### src/rtl/pipe_pkg.sv
`default_nettype none
// ============================================================================
// Module   : pipe_pkg
// Purpose  : Shared constants for the pipeline stall/flush controller.
//            Holds the flush-sequencer state encoding and the width and
//            saturation value of the source-stall performance counter.
// Revision : 1.0 - initial release
// ============================================================================
package pipe_pkg;

  // Flush-sequencer state encoding
  localparam logic [0:0] S_IDLE  = 1'b0;
  localparam logic [0:0] S_FLUSH = 1'b1;

  // Source-stall performance counter
  localparam int                     STALL_CNT_W   = 16;
  localparam logic [STALL_CNT_W-1:0] STALL_CNT_MAX = {STALL_CNT_W{1'b1}};

  // Flush cycle counter width (FLUSH_CYCLES is at most 15)
  localparam int FLUSH_CNT_W = 4;

endpackage
`default_nettype wire

### src/rtl/pipe_ctrl_if.sv
`default_nettype none
// ============================================================================
// Module   : pipe_ctrl_if
// Purpose  : Handshake bundle between the pipeline stages and the central
//            stall/flush controller.
//   i_stage_valid     : valid flag of each stage's output register
//   i_stage_stall_req : internal stall condition of each stage
//   i_sink_ready      : consumer after the last stage can accept
//   o_stage_stall     : stall to each stage
//   o_stage_ce        : per-stage clock enable
//   master modport = pipeline side, slave modport = controller side.
// Revision : 1.0 - initial release
// ============================================================================
interface pipe_ctrl_if #(
  parameter int NUM_STAGES = 4
);
  logic [NUM_STAGES-1:0] i_stage_valid;
  logic [NUM_STAGES-1:0] i_stage_stall_req;
  logic                  i_sink_ready;
  logic [NUM_STAGES-1:0] o_stage_stall;
  logic [NUM_STAGES-1:0] o_stage_ce;

  modport master (
    output i_stage_valid,
    output i_stage_stall_req,
    output i_sink_ready,
    input  o_stage_stall,
    input  o_stage_ce
  );

  modport slave (
    input  i_stage_valid,
    input  i_stage_stall_req,
    input  i_sink_ready,
    output o_stage_stall,
    output o_stage_ce
  );
endinterface
`default_nettype wire

### src/rtl/pipe_stall_chain.sv
`default_nettype none
// ============================================================================
// Module   : pipe_stall_chain
// Purpose  : Purely combinational backward stall chain and per-stage clock
//            enable generator.
//   i_valid      : valid flag of each stage's output register
//   i_stall_req  : internal stall request of each stage
//   i_sink_ready : consumer after the last stage can accept
//   i_flush      : active flush mask (forces ce low)
//   o_stall      : stall to each stage
//   o_ce         : per-stage clock enable
// Revision : 1.0 - initial release
// ============================================================================
module pipe_stall_chain #(
  parameter int NUM_STAGES = 4
) (
  input  wire logic [NUM_STAGES-1:0] i_valid,
  input  wire logic [NUM_STAGES-1:0] i_stall_req,
  input  wire logic                  i_sink_ready,
  input  wire logic [NUM_STAGES-1:0] i_flush,
  output logic      [NUM_STAGES-1:0] o_stall,
  output logic      [NUM_STAGES-1:0] o_ce
);

  logic [NUM_STAGES-1:0] w_stall;

  // Walk from the sink back to the source. A stage only forwards the
  // downstream stall when it actually holds data, so bubbles absorb stalls.
  always_comb begin
    w_stall                 = '0;
    w_stall[NUM_STAGES-1]   = i_stall_req[NUM_STAGES-1] |
                              (i_valid[NUM_STAGES-1] & ~i_sink_ready);
    for (int i = NUM_STAGES - 2; i >= 0; i--) begin
      w_stall[i] = i_stall_req[i] | (i_valid[i] & w_stall[i+1]);
    end
  end

  assign o_stall = w_stall;
  // Flush takes precedence: a flushed stage never loads.
  assign o_ce    = ~w_stall & ~i_flush;

endmodule
`default_nettype wire

### src/rtl/pipe_ctrl.sv
`default_nettype none
// ============================================================================
// Module   : pipe_ctrl
// Purpose  : Central stall/flush sequencer for a linear valid/ready pipeline.
//   i_clk, i_rst    : clock, asynchronous active-high reset
//   pif (slave)     : stage valid / stall request / sink ready in,
//                     per-stage stall and clock enable out
//   i_flush_req     : single-cycle flush request
//   i_flush_stage   : flush stages 0..i_flush_stage (clamped to all stages)
//   o_stage_flush   : per-stage flush, held FLUSH_CYCLES cycles
//   o_busy          : flush sequence in progress
//   o_stall_count   : saturating count of cycles with stage 0 stalled
// Revision : 1.0 - initial release
// ============================================================================
module pipe_ctrl
  import pipe_pkg::*;
#(
  parameter int NUM_STAGES   = 4,
  parameter int FLUSH_CYCLES = 2,
  parameter int SW           = 4
) (
  input  wire logic                   i_clk,
  input  wire logic                   i_rst,
  pipe_ctrl_if.slave                  pif,
  input  wire logic                   i_flush_req,
  input  wire logic [SW-1:0]          i_flush_stage,
  output logic      [NUM_STAGES-1:0]  o_stage_flush,
  output logic                        o_busy,
  output logic      [STALL_CNT_W-1:0] o_stall_count
);

  localparam logic [FLUSH_CNT_W-1:0] c_CNT_LOAD = FLUSH_CNT_W'(FLUSH_CYCLES - 1);

  logic [0:0]             r_state;
  logic [0:0]             w_state_nxt;
  logic [NUM_STAGES-1:0]  r_mask;
  logic [NUM_STAGES-1:0]  w_mask_nxt;
  logic [FLUSH_CNT_W-1:0] r_cnt;
  logic [FLUSH_CNT_W-1:0] w_cnt_nxt;
  logic [NUM_STAGES-1:0]  w_new_mask;
  logic [STALL_CNT_W-1:0] r_stall_count;

  // Prefix mask 0..i_flush_stage; indices past the last stage naturally
  // select every stage, which gives the clamp for free.
  always_comb begin
    w_new_mask = '0;
    for (int i = 0; i < NUM_STAGES; i++) begin
      w_new_mask[i] = (32'(i) <= 32'(i_flush_stage));
    end
  end

  // State register
  always_ff @(posedge i_clk or posedge i_rst) begin
    if (i_rst) begin
      r_state <= S_IDLE;
      r_mask  <= '0;
      r_cnt   <= '0;
    end else begin
      r_state <= w_state_nxt;
      r_mask  <= w_mask_nxt;
      r_cnt   <= w_cnt_nxt;
    end
  end

  // Next-state logic. A request in FLUSH, including the cycle the counter
  // hits zero, widens the mask and restarts the full flush duration.
  always_comb begin
    w_state_nxt = r_state;
    w_mask_nxt  = r_mask;
    w_cnt_nxt   = r_cnt;
    case (r_state)
      S_IDLE: begin
        if (i_flush_req) begin
          w_state_nxt = S_FLUSH;
          w_mask_nxt  = w_new_mask;
          w_cnt_nxt   = c_CNT_LOAD;
        end
      end
      S_FLUSH: begin
        if (i_flush_req) begin
          w_mask_nxt = r_mask | w_new_mask;
          w_cnt_nxt  = c_CNT_LOAD;
        end else if (r_cnt == '0) begin
          w_state_nxt = S_IDLE;
          w_mask_nxt  = '0;
        end else begin
          w_cnt_nxt = r_cnt - FLUSH_CNT_W'(1);
        end
      end
      default: begin
        w_state_nxt = S_IDLE;
        w_mask_nxt  = '0;
        w_cnt_nxt   = '0;
      end
    endcase
  end

  // Output logic
  always_comb begin
    o_stage_flush = '0;
    o_busy        = 1'b0;
    if (r_state == S_FLUSH) begin
      o_stage_flush = r_mask;
      o_busy        = 1'b1;
    end
  end

  pipe_stall_chain #(
    .NUM_STAGES (NUM_STAGES)
  ) u_stall_chain (
    .i_valid      (pif.i_stage_valid),
    .i_stall_req  (pif.i_stage_stall_req),
    .i_sink_ready (pif.i_sink_ready),
    .i_flush      (o_stage_flush),
    .o_stall      (pif.o_stage_stall),
    .o_ce         (pif.o_stage_ce)
  );

  // Source-stall performance counter, saturating
  always_ff @(posedge i_clk or posedge i_rst) begin
    if (i_rst) begin
      r_stall_count <= '0;
    end else if (pif.o_stage_stall[0] && (r_stall_count != STALL_CNT_MAX)) begin
      r_stall_count <= r_stall_count + STALL_CNT_W'(1);
    end
  end

  assign o_stall_count = r_stall_count;

endmodule
`default_nettype wire

### src/flat_wrapper.sv
// flat-port wrapper written by rule: the top's interface ports become plain ports
module pipe_ctrl_flat import pipe_pkg::*;
#(
  parameter int NUM_STAGES   = 4,
  parameter int FLUSH_CYCLES = 2,
  parameter int SW           = 4
)
  (i_clk, i_rst, i_flush_req, i_flush_stage, o_stage_flush, o_busy, o_stall_count, pif_i_stage_valid, pif_i_stage_stall_req, pif_i_sink_ready, pif_o_stage_stall, pif_o_stage_ce);
  pipe_ctrl_if #(.NUM_STAGES(NUM_STAGES)) pif_i ();
  input  wire logic i_clk;
  input  wire logic i_rst;
  input  wire logic i_flush_req;
  input  wire logic [SW-1:0] i_flush_stage;
  output logic      [NUM_STAGES-1:0] o_stage_flush;
  output logic o_busy;
  output logic      [STALL_CNT_W-1:0] o_stall_count;
  input wire logic [$bits(pif_i.i_stage_valid)-1:0] pif_i_stage_valid;
  input wire logic [$bits(pif_i.i_stage_stall_req)-1:0] pif_i_stage_stall_req;
  input wire logic [$bits(pif_i.i_sink_ready)-1:0] pif_i_sink_ready;
  output wire logic [$bits(pif_i.o_stage_stall)-1:0] pif_o_stage_stall;
  output wire logic [$bits(pif_i.o_stage_ce)-1:0] pif_o_stage_ce;
  assign pif_i.i_stage_valid = pif_i_stage_valid;
  assign pif_i.i_stage_stall_req = pif_i_stage_stall_req;
  assign pif_i.i_sink_ready = pif_i_sink_ready;
  assign pif_o_stage_stall = pif_i.o_stage_stall;
  assign pif_o_stage_ce = pif_i.o_stage_ce;
  pipe_ctrl #(.NUM_STAGES(NUM_STAGES), .FLUSH_CYCLES(FLUSH_CYCLES), .SW(SW)) u_core (.i_clk(i_clk), .i_rst(i_rst), .pif(pif_i), .i_flush_req(i_flush_req), .i_flush_stage(i_flush_stage), .o_stage_flush(o_stage_flush), .o_busy(o_busy), .o_stall_count(o_stall_count));
endmodule
### config.mk
export PLATFORM = ihp-sg13g2
export DESIGN_NAME = pipe_ctrl_flat
export DESIGN_NICKNAME = d
export VERILOG_FILES = /design/src/rtl/pipe_pkg.sv /design/src/rtl/pipe_ctrl_if.sv /design/src/rtl/pipe_stall_chain.sv /design/src/rtl/pipe_ctrl.sv /design/src/flat_wrapper.sv
export SDC_FILE = /design/constraint.sdc
export NUM_CORES = 1
export LEC_CHECK = 0
export BUFFER_PORTS_ARGS = -buffer_cell sg13g2_buf_2
export CAP_MARGIN = 20
export CELL_PAD_IN_SITES_DETAIL_PLACEMENT = 2
export CELL_PAD_IN_SITES_GLOBAL_PLACEMENT = 2
export CORE_UTILIZATION = 30
export DETAILED_ROUTE_END_ITERATION = 10
export PLACE_DENSITY = 0.79
export SETUP_SLACK_MARGIN = 0.4
export SLEW_MARGIN = 20
export SYNTH_ARGS = -nofsm -noshare
export SYNTH_HDL_FRONTEND = slang
export SYNTH_SLANG_ARGS = --single-unit
### constraint.sdc
create_clock -name i_clk -period 2.25 [get_ports i_clk]
set_clock_uncertainty 0.1 [all_clocks]
set_input_delay 0 -clock i_clk [delete_from_list [all_inputs] [get_ports i_clk]]
set_output_delay 0 -clock i_clk [all_outputs]
set_load 0.02 [all_outputs]
==> out/qor.yml, run 1 <==
status: "complete, no violations"
cp_common_cell: "nand4_1"
syn-instance-count: 120
start_kind: "flip-flop"
vias_per_cell: 5.933
synth_top_area_share_pct: 56.39
critPathCaptureType: "flip-flop"
hold_path_class: "in -> async"
rr_startpoint: "u_core.o_stall_count[0]"
drive_gt1_share_pct: 27.53
rows: 22
dp_hpwl_mm: 4.107
rrSetupSlack_ns: 0.65
grt_max_degree: 9
fin_nets: 193
area_growth_pct: 25.65
maxCapViolations: 0
fmax_mhz: 623.3
grt_usage_pct: 4.995
cts_root_buffer: "buf_4"
ios: 45
synth_area_leader_cell: "dfrbpq_1"
grt_pass1_vias: 1195
pwr_density_cell_mw_per_mm2: 422.0
dr.pass1.iters: 3
routed_wl_mm: 4.948
fin_tns_setup_ns: 0
synth_cell_types: 23
drt_iter0_drc: 34
drcViolationCount: 0
cts_setup_buffers: 0
path_buf_inv: 0
synth_most_common_cell: "dfrbpq_1"
io_buffers: 44
worstSetupPathDepth: 5
start_util_pct: 30.91
cp.required_ns: 2.22
period_share_pct: 71.30
cts_resized: 0
grt_pass1_wl_mm: 7.977
nWellTaps: 0
relSlewSlack_pct: 77.56
startpoint: "u_core.o_stall_count[0]"
cts_made_buffers: 5
final-seq-area_sq_mm: 0.001225
cp_cell_sequence: "and4_1 > nand4_1 > a221oi_1 > nand4_1 > xnor2_1"
fill_cells: 480
whs_ns: 0.01274
yosysWarnings: 1
critPathTopFamily: "simple AND/OR/NAND/NOR gates"
antenna_left: 0
p_leak_nw: 276.7
yosysSeqAreaShare_pct: 56.39
grt_antenna_before_repair: 0
grt_overflow: 0
worst_pin_slew_ns: 0.5626
synth_top_flop_cell: "dfrbpq_1"
cts_tree: "done"
die_h_um: 120.1
drv_slew: 0
hold_violations: 0
worstPathArrival_ns: 1.58
crit_fanout: 8
period_needed_ns: 1.604
setup-violations-final: 0
avgRoutedWirePerCell_um: 27.80
clk_path_buf_depth: 2
netlist_area_sq_mm: 0.002172
avgSynthCellArea_sq_um: 18.10
ys_ff_latch: 25
r2r_end: "u_core.o_stall_count[10]"
fin_cells: 178
fp.dieW_um: 120.1
slowest_stage: "a221oi_1"
clk_latency_ns: 0.19
diodes: 0
gp_congestion: 0.4765
rsz0062_at_grt: "false"
cts.sinks: 25
coreArea_sq_mm: 0.007025
ir_drop_mv: 3.900
multiInputGateArea_sq_um: 899.9
slowest_delay_ns: 0.40
dp.cells: 167
route.vias.total: 1056
syn-num-nets: 136
worst_r2r_path_depth: 5
h-tree-depth: 2
ys_top_cells_by_area: "dfrbpq_1, xnor2_1, a21oi_1, a21o_1, and2_1"
drv_fanout: 0
fp.dieArea_sq_mm: 0.01442
worstSetupPathType: "reg -> reg"
clkTransAtPathRegs_ns: 0.05
crit_end: "u_core.o_stall_count[10]"
ys_top_cells_by_count: "dfrbpq_1, a21oi_1, xnor2_1, nand2_1, nor2_1"
registers in the layout (all words and copies together), names as in the netlist:
register	flops
u_core.r_cnt	4
u_core.r_mask	4
u_core.o_stall_count	16
u_core.r_state	1
power by group:
group / total (mW) / switching [mW] / internal [mW]
registers: 0.748 / 0.0542 / 0.694
clock network: 0.182 / 0.0960 / 0.0862
logic: 0.221 / 0.126 / 0.0951
worst min path at each step:
| stage | start | end | slack [ns] |
|---|---|---|---|
| global placement | i_flush_req | u_core.r_cnt[2] | 0.09 |
| floorplan | i_flush_req | u_core.r_cnt[2] | -0.05 |
| finish | i_rst | u_core.r_cnt[3] | 0.01 |
| CTS | i_flush_stage[3] | u_core.r_mask[3] | 0.004 |
| global route | i_rst | u_core.r_cnt[3] | 0.02 |
| detailed placement | i_flush_req | u_core.r_cnt[2] | 0.09 |
cell usage in the layout, fill, tap and decap left out, drive strengths merged:
master / count
inv: 10
or2: 4
buf: 53
and4: 2
nand2b: 2
dlygate4sd3: 3
xor2: 2
o21ai: 5
a21o: 5
nand4: 4
nor3: 5
nand2: 8
mux2: 2
nand3: 5
a221oi: 2
a21oi: 10
and3: 1
nor2: 8
dfrbpq: 25
nor2b: 2
or4: 1
and2: 7
a22oi: 3
xnor2: 9
routing by layer:
layer   global-route usage, %  up-vias  routed length [um]
Metal1                      -      552                   -
Metal2                  13.18      504                2775
Metal3                  7.496        0                2173
Metal4                      0        0                   0
Metal5                      0        -                   0
timing repair:
action                                  in CTS  in global routing
hold buffers                                 3                  0
endpoints found under the setup margin       0                  0
endpoints found under the hold margin        8                  0
cells by family (layout without fill, tap and decap cells):
kind of cell | Yosys count | in the layout | synth area share, %
xor gates and xnor gates | 11 | 11 | 7.352
DFF | 25 | 25 | 56.39
AOI/OAI and AO/OA | 25 | 25 | 12.03
and+or+nand+nor | 49 | 49 | 20.39
buffers and inverters | 8 | 66 | 2.172
muxes | 2 | 2 | 1.671
metrics by stage:
step / power (mW) / setup slack [ns] / instance area (sq um) / utilization, %
final: 1.152 / 0.6456 / 2729 / 38.84
after global routing: 1.205 / 0.4866 / 2729 / 38.84
after CTS: 1.162 / 0.6005 / 2729 / 38.84
after detailed placement: 0.9770 / 0.6263 / 2591 / 36.88
after global placement: 0.9615 / 0.7447 / 2591 / 36.88
after floorplan: 0.8635 / 0.9474 / 2172 / -
cell type report:
| cell class | count | area share, % |
|---|---|---|
| flip-flops and latches | 25 | 44.88 |
| multi-input cells | 87 | 32.98 |
| repair buffers | 51 | 17.49 |
| clock buffers | 5 | 2.660 |
| inverters | 7 | 1.396 |
| clock inverters | 3 | 0.5984 |
Power figures use the tool's default switching activity.
==> run 2, diff against run 1 <==
Clock period 2.25 ns to 1.53 ns, I/O delays scaled along.
==> out/qor.yml, run 2 (synthesis gave the netlist of run 1 again) <==
cts.sinks: 25  # unchanged
period_needed_ns: 1.375  # was 1.604 ns
drv_slew: 0  # unchanged
metal4_usage_pct: 0  # unchanged
setup-violations-final: 0  # unchanged
drv_fanout: 0  # unchanged
io_buffers: 44  # unchanged
cp_common_cell: "buf_1"  # was nand4_1
place_ws_ns: 0.1516  # was 0.6263 ns
drcViolationCount: 0  # unchanged
cp_cell_sequence: "and4_1 > nand4_1 > buf_1 > buf_1 > a21oi_1 > nand3_1 > mux2_1"  # was and4_1 > nand4_1 > a221oi_1 > nand4_1 > xnor2_1
clk_path_buf_depth: 2  # unchanged
hold_path_class: "in -> reg"  # was in -> async
startpoint: "u_core.o_stall_count[2]"  # was u_core.o_stall_count[0]
worstPathArrival_ns: 1.35  # was 1.58 ns
crit_fanout: 2  # was 8
cp.required_ns: 1.51  # was 2.22 ns
antenna_left: 0  # unchanged
vias_per_cell: 5.750  # was 5.933
dp.cells: 168  # was 167
worstSetupPathType: "reg -> reg"  # unchanged
min_path_cells: 5
worstSetupPathDepth: 7  # was 5
rows: 22  # unchanged
grt_overflow: 0  # unchanged
rrSetupSlack_ns: 0.16  # was 0.65 ns
final_common_cell: "buf_2"  # unchanged
hold_end: "u_core.r_mask[2]"
fin_cells: 208  # was 178
h-tree-depth: 2  # unchanged
rsz0062_at_grt: "true"  # was false
relSlewSlack_pct: 89.61  # was 77.56%
fmax_mhz: 727.5  # was 623.3 MHz
clk_latency_ns: 0.19  # about the same
start_util_pct: 30.91  # unchanged
slowest_delay_ns: 0.20  # was 0.40 ns
whs_ns: 0.1262  # was 0.01274 ns
avgRoutedWirePerCell_um: 29.61  # was 27.80 um
period_share_pct: 89.84  # was 71.30%
cts_tree: "done"  # unchanged
cts_root_buffer: "buf_4"  # unchanged
die_h_um: 120.1  # unchanged
coreArea_sq_mm: 0.007025  # unchanged
drt_iter0_drc: 43  # was 34
hp-start: "i_flush_stage[2]"
critPathCaptureType: "flip-flop"  # unchanged
p_leak_nw: 258.9  # was 276.7 nW
layout_common_cells: "buf_2, buf_1, dfrbpq_1"  # was buf_2, dfrbpq_1, a21oi_1, inv_1, xnor2_1
fin_tns_setup_ns: 0  # unchanged
fp.dieArea_sq_mm: 0.01442  # unchanged
ios: 45  # unchanged
diodes: 0  # unchanged
clkTransAtPathRegs_ns: 0.05  # about the same
gp_congestion: 0.4644  # was 0.4765
cts_made_buffers: 5  # unchanged
area_growth_pct: 41.27  # was 25.65%
grt_busiest_layer: "Metal2"  # unchanged
r2r_end: "u_core.o_stall_count[14]"  # was u_core.o_stall_count[10]
nWellTaps: 0  # unchanged
route.vias.total: 1196  # was 1056
start_kind: "flip-flop"  # unchanged
dr.pass1.iters: 4  # was 3
critPathTopFamily: "simple AND/OR/NAND/NOR gates"  # unchanged
pwr_density_cell_mw_per_mm2: 583.4  # was 422.0 mW/mm^2
grt_pass1_wl_mm: 8.762  # was 7.977 mm
drive_gt1_share_pct: 34.13  # was 27.53%
ir_drop_mv: 5.184  # was 3.900 mV
grt_pass1_vias: 1277  # was 1195
routed_wl_mm: 6.159  # was 4.948 mm
largest_reg_flops: 16  # unchanged
worst_r2r_path_depth: 7  # was 5
slowest_stage: "dfrbpq_2"  # was a221oi_1
dp_hpwl_mm: 4.109  # was 4.107 mm
fp.dieW_um: 120.1  # unchanged
worst_pin_slew_ns: 0.2605  # was 0.5626 ns
grt_antenna_before_repair: 0  # unchanged
maxCapViolations: 0  # unchanged
grt_max_degree: 9  # unchanged
use_metal2_pct: 15.07  # was 13.18%
use_metal3_pct: 7.951  # was 7.496%
grt_usage_pct: 5.536  # was 4.995%
fin_nets: 223  # was 193
hold_violations: 0  # unchanged
setup_ws_ns: 0.1555  # was 0.6456 ns
status: "complete, no violations"  # unchanged
rr_startpoint: "u_core.o_stall_count[2]"  # was u_core.o_stall_count[0]
path_buf_inv: 2  # was 0
## run 2: worst max-delay path by stage
| stage | to | slack (ns) |
|---|---|---|
| 2_1_floorplan | u_core.o_stall_count[10] | 0.29 |
| 3_3_place_gp | u_core.o_stall_count[10] | 0.21 |
| 3_5_place_dp | u_core.o_stall_count[10] | 0.15 |
| 4_1_cts | u_core.o_stall_count[9] | 0.31 |
| 5_1_grt | u_core.o_stall_count[14] | 0.06 |
| 6_report | u_core.o_stall_count[14] | 0.16 |
## run 2: layout make-up
class	instances	area (sq um)
fill	479	3957
sequential	25	1241
multi-input combinational	87	934.4
timing repair buffer	81	765.7
clock buffer	5	72.58
inverter	7	38.10
clock inverter	3	16.33
## run 2: where the power goes
part	switching (mW)	internal (mW)
logic	0.252	0.178
registers	0.0541	1.03
clock network	0.147	0.127
## run 2: metrics by stage
step                total power [mW]  util, %  cell area (sq um)
floorplan                      1.280        -               2190
global placement               1.427    37.24               2616
detailed placement             1.450    37.24               2616
CTS                            1.781    42.67               2997
global route                   1.863    43.67               3068
finish                         1.790    43.67               3068
## run 2: what timing repair did
action,CTS,global route
setup buffers,18,8
gates resized for setup,10,5
gates cloned,0,0
endpoints found under the hold margin,9,0
endpoints found under the setup margin,15,19
pin swaps,12,9
hold buffers,6,0
## run 2: metal layers
metal   wire (um)  vias up
Metal4         56        0
Metal5          0        -
Metal3       2539       14
Metal1          -      613
Metal2       3562      569
## run 2: worst reg2reg max path: stages, from the launching register on
cell and delay (ns):
dfrbpq_2 0.20, and4_1 0.17, nand4_1 0.16, buf_1 0.13
buf_1 0.09, a21oi_1 0.14, nand3_1 0.12, mux2_1 0.15
==> run 3, diff against run 2 <==
Settings changed: CORE_UTILIZATION 30 to 32, PLACE_DENSITY 0.79 to 0.83.
==> out/qor.yml, run 3 (synthesis gave the netlist of run 1 again) <==
grt_max_degree: 9  # unchanged
p_total_mw: 1.774  # was 1.790 mW
clk_path_buf_depth: 2  # unchanged
cts_tree: "done"  # unchanged
worstSetupPathType: "reg -> reg"  # unchanged
drv_slew: 0  # unchanged
drcViolationCount: 0  # unchanged
drt-metal2-wl_mm: 3.317  # was 3.562 mm
worstPathArrival_ns: 1.22  # was 1.35 ns
period_needed_ns: 1.237  # was 1.375 ns
fin_cells: 202  # was 208
layout_common_cells: "buf_2, buf_1, dfrbpq_1"  # unchanged
cp.required_ns: 1.51  # about the same
h-tree-depth: 2  # unchanged
setup-violations-final: 0  # unchanged
drive_gt1_share_pct: 35.64  # was 34.13%
relSlewSlack_pct: 89.50  # was 89.61%
fmax_mhz: 808.7  # was 727.5 MHz
drv_fanout: 0  # unchanged
die_h_um: 117.4  # was 120.1 um
rr_startpoint: "u_core.o_stall_count[2]"  # unchanged
pwr_density_cell_mw_per_mm2: 588.1  # was 583.4 mW/mm^2
grt_antenna_before_repair: 0  # unchanged
fin_nets: 217  # was 223
crit_fanout: 8  # was 2
top_layer: "Metal4"  # unchanged
avgRoutedWirePerCell_um: 27.64  # was 29.61 um
ir_drop_mv: 3.489  # was 5.184 mV
fin_util_pct: 46.31  # was 43.67%
startpoint: "u_core.o_stall_count[2]"  # unchanged
final_common_cell: "buf_2"  # unchanged
ios: 45  # unchanged
largest_reg_flops: 16  # unchanged
wl_metal3_mm: 2.250  # was 2.539 mm
antenna_left: 0  # unchanged
dp_hpwl_mm: 4.012  # was 4.109 mm
hold_violations: 0  # unchanged
routed_wl_mm: 5.584  # was 6.159 mm
coreArea_sq_mm: 0.006516  # was 0.007025 sq mm
maxCapViolations: 0  # unchanged
dr.pass1.iters: 4  # unchanged
fin_tns_setup_ns: 0  # unchanged
drt_iter0_drc: 51  # was 43
grt_pass1_vias: 1271  # was 1277
gp_congestion: 0.4858  # was 0.4644
vias_per_cell: 5.658  # was 5.750
dp.cells: 168  # unchanged
critPathCaptureType: "flip-flop"  # unchanged
cts_made_buffers: 5  # unchanged
grt_usage_pct: 5.645  # was 5.536%
io_buffers: 44  # unchanged
grt_overflow: 0  # unchanged
rsz0062_at_grt: "true"  # unchanged
route.vias.total: 1143  # was 1196
cts.sinks: 25  # unchanged
start_kind: "flip-flop"  # unchanged
rows: 21  # was 22
p_leak_nw: 234.1  # was 258.9 nW
status: "complete, no violations"  # unchanged
clkTransAtPathRegs_ns: 0.05  # about the same
fp.dieW_um: 117.4  # was 120.1 um
hold_path_class: "in -> reg"  # unchanged
clk_latency_ns: 0.20  # was 0.19 ns
grt_pass1_wl_mm: 8.683  # was 8.762 mm
area_growth_pct: 38.93  # was 41.27%
hp-start: "i_flush_stage[3]"  # was i_flush_stage[2]
nWellTaps: 0  # unchanged
fp.dieArea_sq_mm: 0.01378  # was 0.01442 sq mm
period_share_pct: 80.82  # was 89.84%
cts_root_buffer: "buf_4"  # unchanged
worst_pin_slew_ns: 0.2633  # was 0.2605 ns
route.metal4.wl_um: 16  # was 56 um
diodes: 0  # unchanged
start_util_pct: 33.33  # was 30.91%
==> run 3: final cells by class <==
cell class | instances | area [sq um]
fill | 421 | 3498
inverter | 7 | 38.10
timing repair buffer | 75 | 711.2
sequential | 25 | 1239
clock buffer | 5 | 72.58
multi-input combinational | 87 | 939.9
clock inverter | 3 | 16.33
==> run 3: path summary, 6_finish.rpt <==
path	to	slack, ns	depth (start not counted)
worst max-delay path	u_core.o_stall_count[9]	0.29	6
worst min-delay path	u_core.r_mask[3]	0.03	4
worst max register to register	u_core.o_stall_count[9]	0.29	6
worst min register to register	u_core.r_mask[2]	0.21	2
max in group asynchronous	u_core.r_mask[3]	0.66	4
min in group asynchronous	u_core.o_stall_count[11]	0.34	3
==> run 3: routing by layer <==
layer | vias up | track usage [%]
Metal1 | 603 | -
Metal2 | 536 | 15.67
Metal3 | 4 | 7.923
Metal4 | 0 | 0
Metal5 | - | 0
==> run 3: what timing repair did <==
item / CTS / global route
endpoints found under the setup margin: 15 / 18
hold buffers: 4 / 0
hold endpoints to repair: 10 / 0
pin swaps: 13 / 4
resized for setup: 10 / 7
setup buffers: 18 / 4
==> run 3: where the power goes <==
part           internal, mW  switching (mW)
combinational         0.173           0.245
clock                 0.127           0.147
sequential             1.03          0.0520
==> run 3: stage by stage <==
step / cell area [sq um] / hold slack (ns) / setup WS [ns]
finish: 3017 / 0.03117 / 0.2934
global route: 3017 / 0.03137 / 0.2098
CTS: 2954 / 0.006640 / 0.3258
detailed placement: 2616 / 0.09661 / 0.1398
global placement: 2616 / 0.08617 / 0.2092
floorplan: 2190 / -0.04728 / 0.2947
==> run 3: worst max-delay path, stage by stage (launching register included) <==
cell,delay [ns]
dfrbpq_2,0.20
and4_1,0.17
nand4_1,0.13
a221oi_1,0.13
buf_4,0.17
nand3_1,0.11
xnor2_1,0.12
